<file path="src/rtl/width_conv_pkg.sv">
// Shared sizes and types for the 12-bit <-> 8-bit width converters.
package width_conv_pkg;
    localparam int NIB_W    = 4;
    localparam int IN_NIBS  = 3;
    localparam int OUT_NIBS = 2;
    localparam int BUF_NIBS = 5;
    localparam int BUF_W    = NIB_W * BUF_NIBS;

    typedef logic [2:0] level_t;
endpackage

</file>
<file path="src/rtl/width_12to8.sv">
// Splits 12-bit words into 8-bit bytes, MSB nibble first, through a 5-nibble FIFO buffer.
module width_12to8
    import width_conv_pkg::*;
#(
    parameter logic [NIB_W-1:0] PAD = 4'h0
) (
    input  logic        clk,
    input  logic        rst,
    input  logic        valid_in,
    input  logic [11:0] data_in,
    output logic        ready_in,
    input  logic        flush,
    output logic        valid_out,
    output logic [7:0]  data_out,
    output level_t      level
);
    // Handshake: a word transfers on a posedge where valid_in && ready_in; valid_in
    // without ready_in is ignored and upstream must hold the word. valid_out cannot stall.

    localparam level_t LVL_PAIR = 3'd2;
    localparam level_t LVL_ONE  = 3'd1;
    localparam level_t LVL_IN   = 3'd3;
    localparam level_t LVL_ROOM = 3'd2;

    logic [BUF_W-1:0] buf_q, buf_d, shifted;
    level_t           level_q, level_d, kept;
    logic             emit_pair, emit_pad, accept;

    always_comb begin
        emit_pair = (level_q >= LVL_PAIR);
        emit_pad  = !emit_pair && flush && (level_q == LVL_ONE);
        if (emit_pair)
            kept = level_q - LVL_PAIR;
        else if (emit_pad)
            kept = '0;
        else
            kept = level_q;

        // Oldest nibble lives at the top of buf_q; nibbles past the level are always zero.
        if (emit_pair)
            shifted = buf_q << (NIB_W * OUT_NIBS);
        else if (emit_pad)
            shifted = buf_q << NIB_W;
        else
            shifted = buf_q;

        ready_in = !rst && !flush && (kept <= LVL_ROOM);
        accept   = valid_in && ready_in;

        buf_d   = shifted;
        level_d = kept;
        if (accept) begin
            buf_d   = shifted | ({data_in, 8'h00} >> (NIB_W * int'(kept)));
            level_d = kept + LVL_IN;
        end
    end

    always_ff @(posedge clk) begin
        if (rst) begin
            buf_q     <= '0;
            level_q   <= '0;
            valid_out <= 1'b0;
            data_out  <= 8'h00;
        end else begin
            buf_q     <= buf_d;
            level_q   <= level_d;
            valid_out <= emit_pair || emit_pad;
            if (emit_pair)
                data_out <= buf_q[BUF_W-1 -: 8];
            else if (emit_pad)
                data_out <= {buf_q[BUF_W-1 -: NIB_W], PAD};
        end
    end

    assign level = level_q;
endmodule

</file>
<file path="config.mk">
export PLATFORM = asap7
export DESIGN_NAME = width_12to8
export DESIGN_NICKNAME = d
export VERILOG_FILES = /design/src/rtl/width_conv_pkg.sv /design/src/rtl/width_12to8.sv
export SDC_FILE = /design/constraint.sdc
export NUM_CORES = 1
export LEC_CHECK = 0
export BUFFER_PORTS_ARGS = -buffer_cell BUFx2_ASAP7_75t_R
export CORE_MARGIN = 1
export CORE_UTILIZATION = 35
export CORNER = BC
export CTS_BUF_LIST = BUFx4_ASAP7_75t_R
export DETAILED_ROUTE_END_ITERATION = 10
export GPL_TIMING_DRIVEN = 0
export HOLD_SLACK_MARGIN = 6.0
export SLEW_MARGIN = 40
export SYNTH_ARGS = -nofsm -noshare
export SYNTH_HDL_FRONTEND = slang
export SYNTH_SLANG_ARGS = --single-unit
</file>
<file path="constraint.sdc">
# times in ps, capacitances in fF
create_clock -name clk -period 200 [get_ports clk]
set_input_delay 30 -clock clk [delete_from_list [all_inputs] [get_ports clk]]
set_output_delay 30 -clock clk [all_outputs]
set_load 0.5 [all_outputs]
</file>
==> results of run 1 <==
## layout by cell type, fill, tap and decap left out, types with 8 or more instances in the layout
cell / n
BUFx2: 38
AND5x1: 8
AO21x1: 16
AND3x1: 13
OA21x2: 12
INVx1: 19
AND2x2: 25
NAND2x1: 14
DFFHQNx1: 32
NOR2x1: 12
OAI22x1: 12
## cells by family (layout without fill, tap and decap cells)
family / count (synthesis) / count (layout) / share of synthesized area
xor+xnor: 1 / 1 / 0.00571
simple gates: 82 / 82 / 0.275
buf+inv: 38 / 75 / 0.0945
flops: 32 / 32 / 0.332
compound gates: 70 / 70 / 0.292
## cell type report
| cell class | count | area, um^2 |
|---|---|---|
| fillers | 420 | 44.2 |
| multi-input cells | 153 | 16.1 |
| flip-flops and latches | 32 | 9.33 |
| repair buffers | 29 | 2.11 |
| well taps | 64 | 1.87 |
| plain buffers | 19 | 1.82 |
| inverters | 19 | 0.831 |
| clock buffers | 5 | 0.510 |
| clock inverters | 3 | 0.219 |
## flip-flops by register name, summed over array words and instances, names as in the netlist
signal	flops
valid_out	1
data_out	8
buf_q	20
level	3
## metrics by stage
step | std cells | instance area, um^2
5_1_grt | 324 | 32.8
6_report | 324 | 32.8
3_3_place_gp | 315 | 32.0
2_1_floorplan | 223 | 28.1
3_5_place_dp | 315 | 32.0
4_1_cts | 324 | 32.8
## repair_timing
item / in CTS / in global routing
hold buffers: 1 / 0
setup buffers: 0 / 0
hold endpoints to repair: 2 / 0
gates resized for setup: 0 / 0
## path summary, 6_finish.rpt
path / start / end / cells after the start
max: level[0]$_SDFF_PP0_ / level[0] / 4
min: rst / level[2]$_SDFF_PP0_ / 3
max reg2reg: level[2]$_SDFF_PP0_ / buf_q[15]$_SDFF_PP0_ / 7
min reg2reg: data_out[3]$_SDFFE_PP0P_ / data_out[3]$_SDFFE_PP0P_ / 2
## critical path, cell delays in order, from the launching register on
cell,delay [ps]
DFFHQNx1,46
INVx1,13
BUFx3,21
BUFx3,22
BUFx2,16
## routing by layer
layer / global-route usage / vias to the layer above / share of wire / wire length, um
M5: 0.0148 / 0 / 0.021 / 13
M3: 0.122 / 117 / 0.45 / 277
M6: 0 / 0 / 0 / 0
M2: 0.148 / 1171 / 0.44 / 266
M7: 0 / - / 0 / 0
M4: 0.0249 / 16 / 0.087 / 53
M1: - / 870 / - / -
## power by group through the flow
stage	clock, W	sequential [W]	combinational, W
final	0.000163	0.000260	0.0000929
after global routing	0.000170	0.000260	0.0000970
after CTS	0.000164	0.000260	0.0000930
after detailed placement	0	0.000269	0.0000924
after global placement	0	0.000269	0.0000921
after floorplan	0	0.000268	0.0000701
==> flow_metrics.py, run 1 <==
metrics = {
    "power": {
        "swShare": 0.290,
        "combPwrFrac": 0.180,
        "vdd_drop_max_mv": 3.57,
        "power.density_nw_per_um2": 15700,
        "p_int_w": 0.000366,
        "power_w": 0.000516,
        "power_frac_seq": 0.504,
        "leakagePower_nw": 22.1,
        "p_clk_frac": 0.316,
        "power.switching_w": 0.000149,
    },
    "detailed_routing": {
        "postRouteWirelength_um": 610,
        "drc": 0,
        "via_per_inst": 6.71,
        "dr.pass1.iters": 2,
        "num_vias": 2174,
        "ant_nets": 0,
        "drt_iter0_drc": 47,
        "wl_per_cell_um": 1.88,
    },
    "finish": {
        "num-nets-final": 275,
        "final_layout_size_suffix_gt1_frac": 0.419,
        "utilization": 0.426,
        "area_growth_pct": 16.8,
        "n_antenna_cell": 0,
    },
    "timing": {
        "setup_violations": 0,
        "finalCriticalPeriod_ps": 191,
        "clock.fmax_mhz": 5230,
        "fin_ws_ps": 8.92,
        "fin_skew_ps": 3.35,
        "tightest_slew_ps": 42.4,
        "tns_ps": 0,
        "fin_hold_ws_ps": 10.0,
        "maxSlewHeadroom": 0.867,
        "fin_crit_sh": 0.955,
        "hold_viol_final": 0,
        "final-max-slew-violation-count": 0,
        "rsz0062_at_grt": "false",
    },
    "synthesis": {
        "synth_common_cells": "32 x DFFHQNx1, 25 x AND2x2, 19 x INVx1, 16 x AO21x1, 14 x NAND2x1",
        "ys.warnings.count": 1,
        "netlist_area_um2": 28.1,
        "synth-async-reset-ratio": 0,
        "synth-seq-area-share": 0.332,
        "ys_top_cells_by_area": "DFFHQNx1 33%, AND2x2 7.8%, OAI22x1 6.2%",
        "yosysTopAreaCellShare": 0.332,
        "synth_top_cell_by_area": "DFFHQNx1",
        "yosys.cell_types.count": 27,
        "synth_fp_nets": 239,
        "ys_ff_latch": 32,
        "postSynthAreaPerCell_um2": 0.126,
        "synth_ff_type": "DFFHQNx1",
        "syn_inst": 223,
        "yosysMostFrequentCell": "DFFHQNx1",
    },
    "global_route": {
        "grt_pass1_wl_um": 978,
        "grt_usage": 0.0636,
        "grt_pass1_vias": 2019,
        "grt_max_degree": 12,
        "grt_overflow": 0,
    },
    "critical_path": {
        "crit_path_end_kind": "output port",
        "critPathKind": "flip-flop to output port",
        "cp_data_arrival_time_ps": 161,
        "rrSetupSlack_ps": 23,
        "cp_max_fo": 10,
        "cp.required_ps": 170,
        "startpoint_type": "flip-flop",
    },
    "run_status": {
        "status": "finished clean",
    },
    "cts": {
        "clk_pin_slew_worst_paths_ps": 18,
        "cts_sinks": 32,
        "htreeDepth": 2,
        "clock_path_buffers": 2,
        "clk_latency_ps": 42,
        "cts_buffers": 5,
        "cts-root-buf": "BUFx4",
        "cts_tree": "built",
    },
    "die": {
        "die_area_um2": 120,
        "core_um2": 77.0,
        "rows": 32,
        "ios": 29,
        "die_h_um": 11.0,
        "initial_core_util": 0.365,
        "die_w_um": 11.0,
    },
    "place": {
        "place_congestion": 0.524,
        "numPortBuffers": 28,
        "hpwl_um": 464,
        "place_ws_ps": 21.4,
    },
    "worst_hold_path": {
        "hold_class": "input pin to flip-flop",
    },
    "flow_run": {
        "drv_cap": 0,
    },
}
Note: power is estimated with default switching activity, not from simulation.
==> run 2, diff against run 1 <==
--- a/config.mk
+++ b/config.mk
@@ -6,7 +6,7 @@
 export NUM_CORES = 1
 export LEC_CHECK = 0
 export BUFFER_PORTS_ARGS = -buffer_cell BUFx2_ASAP7_75t_R
-export CORE_MARGIN = 1
+export CORE_MARGIN = 2.5
 export CORE_UTILIZATION = 35
 export CORNER = BC
 export CTS_BUF_LIST = BUFx4_ASAP7_75t_R
==> constraint.sdc (replaced) <==
# times in ps, capacitances in fF
create_clock -name clk -period 155 [get_ports clk]
set_input_delay 23.25 -clock clk [delete_from_list [all_inputs] [get_ports clk]]
set_output_delay 23.25 -clock clk [all_outputs]
set_load 0.5 [all_outputs]
==> run 2 against run 1 <==
Net effect: the flow now finishes with violations (setup timing); sequential cell count stayed put; critical path depth unchanged; power rose by 33%; clock power rose by 28%; non-clock buffer count is 18 higher; count of clock-buffer cells in the layout did not move; clock skew is 0.43 ps lower; worst hold slack got worse by 1.6 ps; sequential share of layout area shrank 2.6 points; combinational power increased by 53%; utilization is 4.2 points higher; critical path type unchanged; critical endpoint unchanged.
==> flow_metrics.py, run 2 (same netlist as run 1, synthesis figures left out) <==
metrics = {
    "run_status": {
        "status": "finished with violations",
        "violations": "setup timing",
    },
    "place": {
        "hpwl_um": 509,
        "numPortBuffers": 28,
        "place_congestion": 0.529,
        "place_area_um2": 32.4,
        "place_ws_ps": -16.9,
    },
    "power": {
        "leakagePower_nw": 26.7,
        "power_w": 0.000685,
        "power_frac_seq": 0.490,
        "p_clk_frac": 0.303,
        "vdd_drop_max_mv": 5.51,
        "swShare": 0.287,
        "power.density_nw_per_um2": 19000,
        "combPwrFrac": 0.207,
        "p_int_w": 0.000489,
        "power.switching_w": 0.000197,
    },
    "detailed_routing": {
        "num_vias": 2245,
        "wl_per_cell_um": 2.01,
        "via_per_inst": 6.56,
        "drt_iter0_drc": 55,
        "postRouteWirelength_um": 686,
        "dr_wl_m3_um": 299,
        "drc": 0,
        "routed.top_layer": "M5",
        "m2_length_um": 292,
        "wl_m4_um": 76,
        "dr.pass1.iters": 4,
        "ant_nets": 0,
    },
    "critical_path": {
        "startpoint_type": "flip-flop",
        "cp.required_ps": 132,
        "crit_path_end_kind": "output port",
        "cp_max_fo": 8,
        "critPathKind": "flip-flop to output port",
        "cp_data_arrival_time_ps": 147,
    },
    "timing": {
        "rsz0062_at_grt": "true",
        "tightest_slew_ps": 36.6,
        "fin_ws_ps": -15.3,
        "setup_violations": 30,
        "fin_skew_ps": 2.92,
        "maxSlewHeadroom": 0.886,
        "clock.fmax_mhz": 5870,
        "hold_viol_final": 0,
        "finalCriticalPeriod_ps": 170,
        "fin_crit_sh": 1.10,
        "final-max-slew-violation-count": 0,
    },
    "finish": {
        "area_growth_pct": 28.4,
        "largest_register_ffs": 20,
        "stdcell_area_um2": 36.0,
        "num-nets-final": 293,
        "n_fill_cell": 392,
        "layout_common_cells": "32 x DFFHQNx1, 30 x BUFx2, 22 x AND2x2",
        "n_antenna_cell": 0,
        "final_layout_size_suffix_gt1_frac": 0.478,
        "final_common_cell": "DFFHQNx1",
        "regMostFlops": "buf_q",
    },
    "global_route": {
        "grt_max_degree": 12,
        "grt_pass1_wl_mm": 1.08,
        "grt_usage": 0.0429,
        "grt_overflow": 0,
        "grt_pass1_vias": 2069,
    },
    "worst_hold_path": {
        "hold_class": "input pin to flip-flop",
    },
    "die": {
        "die_area_um2": 195,
        "rows": 32,
        "die_w_um": 14.0,
        "core_um2": 77.0,
        "ios": 29,
        "initial_core_util": 0.365,
        "die_h_um": 14.0,
    },
    "cts": {
        "cts-root-buf": "BUFx4",
        "clock_path_buffers": 2,
        "clk_pin_slew_worst_paths_ps": 18,
        "clk_latency_ps": 42,
        "htreeDepth": 2,
        "cts_buffers": 5,
        "cts_tree": "built",
        "cts_sinks": 32,
    },
    "flow_run": {
        "drv_cap": 0,
    },
}
-- run 2: changes by cell type in the layout (fill, tap and decap cells not counted), sizes merged --
cell  change
BUF      +18
-- run 2: through the flow --
stage	cells	TNS, ps	hold slack, ps	utilization
after floorplan	223	-78.6	19.6	-
after global routing	342	-373	8.02	0.468
after detailed placement	315	-323	37.9	0.421
after global placement	315	-307	37.8	0.421
after CTS	336	-149	7.86	0.455
final	342	-222	8.40	0.468
-- run 2: what timing repair did --
action	CTS	global route
pin swaps	6	6
cloned	1	1
hold endpoints to repair	2	0
gates resized for setup	26	12
setup buffers	11	5
endpoints found under the setup margin	31	30
hold buffers	2	0
-- run 2: layer usage --
layer | vias to the layer above | track usage
M1 | 906 | -
M2 | 1191 | 0.101
M3 | 134 | 0.0761
M4 | 14 | 0.0209
M5 | 0 | 0.0115
M6 | 0 | 0
M7 | - | 0
-- run 2: critical path, stage by stage (launching register included) --
cell and delay, ps:
DFFHQNx1 46, INVx1 14, BUFx6f 18, BUFx12f 14, BUFx6f 11
-- run 2: layout make-up --
cell class | instances | area, um^2 | area share
Buffer | 18 | 2.38 | 0.0659
Inverter | 19 | 0.948 | 0.0263
Sequential cell | 32 | 9.33 | 0.259
Multi-Input combinational cell | 153 | 16.5 | 0.459
Clock inverter | 3 | 0.219 | 0.00607
Clock buffer | 5 | 0.510 | 0.0142
Tap cell | 64 | 1.87 | 0.0518
Timing Repair Buffer | 48 | 4.24 | 0.118
-- run 2: power by group through the flow --
stage | Combinational [W] | Sequential [W] | Clock [W]
final | 0.000142 | 0.000336 | 0.000208
after global routing | 0.000148 | 0.000336 | 0.000221
after global placement | 0.000122 | 0.000347 | 0
after detailed placement | 0.000123 | 0.000347 | 0
after floorplan | 0.0000932 | 0.000346 | 0
after CTS | 0.000134 | 0.000336 | 0.000210
-- run 2: worst paths after layout --
kind / startpoint / end / slack [ps] / cells past startpoint
max: level[0]$_SDFF_PP0_ / level[0] / -15 / 4
min: data_in[3] / buf_q[7]$_SDFF_PP0_ / 8 / 4
max reg2reg: level[0]$_SDFF_PP0_ / buf_q[5]$_SDFF_PP0_ / -14 / 8
min reg2reg: data_out[3]$_SDFFE_PP0P_ / data_out[3]$_SDFFE_PP0P_ / 49 / 2
==> run 3, diff against run 2 <==
--- a/config.mk
+++ b/config.mk
@@ -5,14 +5,16 @@
 export SDC_FILE = /design/constraint.sdc
 export NUM_CORES = 1
 export LEC_CHECK = 0
+export ABC_CLOCK_PERIOD_IN_PS = 217
 export BUFFER_PORTS_ARGS = -buffer_cell BUFx2_ASAP7_75t_R
 export CORE_MARGIN = 2.5
-export CORE_UTILIZATION = 35
+export CORE_UTILIZATION = 49
 export CORNER = BC
 export CTS_BUF_LIST = BUFx4_ASAP7_75t_R
 export DETAILED_ROUTE_END_ITERATION = 10
 export GPL_TIMING_DRIVEN = 0
 export HOLD_SLACK_MARGIN = 6.0
+export PLACE_DENSITY = 0.71
 export SLEW_MARGIN = 40
 export SYNTH_ARGS = -nofsm -noshare
 export SYNTH_HDL_FRONTEND = slang
==> constraint.sdc (replaced) <==
# times in ps, capacitances in fF
create_clock -name clk -period 217 [get_ports clk]
set_input_delay 32.55 -clock clk [delete_from_list [all_inputs] [get_ports clk]]
set_output_delay 32.55 -clock clk [all_outputs]
set_load 0.5 [all_outputs]
==> run 3 against run 2 <==
Net effect: the run now ends clean; utilization up 13 points; sequential cell count unchanged; critical path depth is the same; non-clock buffer count fell by 18; power fell by 31%; worst setup slack better by 38 ps; critical endpoint unchanged.
==> flow_metrics.py, run 3 (same netlist as run 1, synthesis figures left out) <==
metrics = {
    "run_status": {
        "status": "finished clean",
    },
    "critical_path": {
        "cp.required_ps": 184,
        "worstSetupPathDepth": 4,
        "startpoint_type": "flip-flop",
        "cp_max_fo": 10,
        "cp_top_family": "buffers and inverters",
        "cp_num_buf_inv": 4,
        "reg2reg_from": "level[0]$_SDFF_PP0_",
        "rrSetupSlack_ps": 41,
        "reg2reg_depth": 5,
        "regToRegEndpoint": "buf_q[17]$_SDFF_PP0_",
        "cp_data_arrival_time_ps": 161,
        "crit_path_end_kind": "output port",
        "cp-endpoint": "level[0]",
        "critPathKind": "flip-flop to output port",
        "slowest_stage": "DFFHQNx1",
        "startpoint": "level[0]$_SDFF_PP0_",
        "cpPeakStageDelay_ps": 46,
        "worstPathCellList": "INVx1, BUFx3, BUFx3, BUFx2",
        "cp_common_cell": "BUFx3",
    },
    "detailed_routing": {
        "dr.pass1.iters": 4,
        "drc": 0,
        "num_vias": 2102,
        "ant_nets": 0,
        "drt_iter0_drc": 37,
        "dr_wl_m3_um": 285,
        "wl_per_cell_um": 1.97,
        "wl_m4_um": 76,
        "postRouteWirelength_um": 618,
        "m2_length_um": 235,
        "via_per_inst": 6.69,
    },
    "die": {
        "die_area_um2": 158,
        "ios": 29,
        "core_um2": 54.7,
        "die_h_um": 12.6,
        "initial_core_util": 0.513,
        "die_w_um": 12.6,
        "rows": 27,
    },
    "finish": {
        "layoutNonFillerInstCount": 314,
        "layout_common_cells": "38 x BUFx2, 32 x DFFHQNx1, 25 x AND2x2",
        "stdcell_area_um2": 32.5,
        "area_growth_pct": 15.7,
        "num-nets-final": 275,
        "regMostFlops": "buf_q",
        "largest_register_ffs": 20,
        "n_antenna_cell": 0,
        "final_common_cell": "BUFx2",
        "final_layout_size_suffix_gt1_frac": 0.419,
    },
    "timing": {
        "hold_viol_final": 0,
        "fin_crit_sh": 0.894,
        "rsz0062_at_grt": "false",
        "tightest_slew_ps": 43.1,
        "tns_ps": 0,
        "maxSlewHeadroom": 0.865,
        "finalCriticalPeriod_ps": 194,
        "clock.fmax_mhz": 5160,
        "final-max-slew-violation-count": 0,
        "fin_skew_ps": 2.61,
        "fin_hold_ws_ps": 13.5,
        "setup_violations": 0,
    },
    "cts": {
        "clk_latency_ps": 41,
        "cts_buffers": 5,
        "cts_sinks": 32,
        "clk_pin_slew_worst_paths_ps": 17,
        "cts-root-buf": "BUFx4",
        "cts_tree": "built",
        "postCtsSetupBuffers": 0,
        "clock_path_buffers": 2,
        "htreeDepth": 2,
        "cts-resized-gates": 0,
    },
    "global_route": {
        "grt_usage": 0.0469,
        "grt_pass1_wl_um": 978,
        "grt_pass1_vias": 2017,
        "grt_max_degree": 12,
        "grt_use_m4": 0.0258,
        "globalRoutem2Util": 0.0957,
        "top_usage_layer": "M2",
        "grt_overflow": 0,
        "grt_util_m3": 0.0918,
    },
    "place": {
        "hpwl_um": 484,
        "place_congestion": 0.511,
        "place_area_um2": 31.7,
        "place_inst": 305,
        "numPortBuffers": 28,
    },
    "power": {
        "leakagePower_nw": 22.1,
        "vdd_drop_max_mv": 4.00,
        "power.density_nw_per_um2": 14500,
        "power_w": 0.000472,
    },
    "flow_run": {
        "drv_cap": 0,
    },
    "worst_hold_path": {
        "hold_class": "input pin to flip-flop",
    },
}
## run 3: cell count changes in the layout (fill, tap and decap cells not counted), sizes merged
cell	previous run	this run
BUF	71	53
## run 3: timing repair
item / 4_1_cts / 5_1_grt
endpoints found under the setup margin: 0 / 0
hold buffers: 1 / 0
hold endpoints to repair: 2 / 0
## run 3: power by group
part / internal [W] / switching, W
clock network: 0.0000619 / 0.0000852
registers: 0.000233 / 0.00000672
logic: 0.0000427 / 0.0000426
## run 3: stage by stage
stage	util	setup slack (ps)
2_1_floorplan	-	53.2
3_3_place_gp	0.579	38.3
3_5_place_dp	0.579	37.2
4_1_cts	0.594	24.3
5_1_grt	0.594	19.2
6_report	0.594	23.1
## run 3: worst min-delay path by stage
stage	start	to	slack [ps]	depth (start not counted)
floorplan	rst	buf_q[7]$_SDFF_PP0_	29	1
global placement	rst	buf_q[7]$_SDFF_PP0_	47	2
detailed placement	rst	buf_q[7]$_SDFF_PP0_	47	2
CTS	rst	buf_q[7]$_SDFF_PP0_	13	3
global route	rst	buf_q[7]$_SDFF_PP0_	12	3
finish	rst	buf_q[7]$_SDFF_PP0_	14	3
## run 3: final cells by class
type	instances	area [um^2]
Clock buffer	5	0.510
Sequential cell	32	9.33
Inverter	19	0.831
Fill cell	333	22.2
Clock inverter	3	0.219
Buffer	19	1.82
Multi-Input combinational cell	153	16.1
Timing Repair Buffer	29	2.11
Tap cell	54	1.57
## run 3: tightest hold or removal path, stage by stage
cell and delay (ps):
BUFx2 10, BUFx2 16, NOR2x1 9
## run 3: layer usage
metal / up-vias / part of all wire
M7: - / 0
M6: 0 / 0
M5: 0 / 0.034
M4: 19 / 0.12
M3: 107 / 0.46
M2: 1106 / 0.38
M1: 870 / -
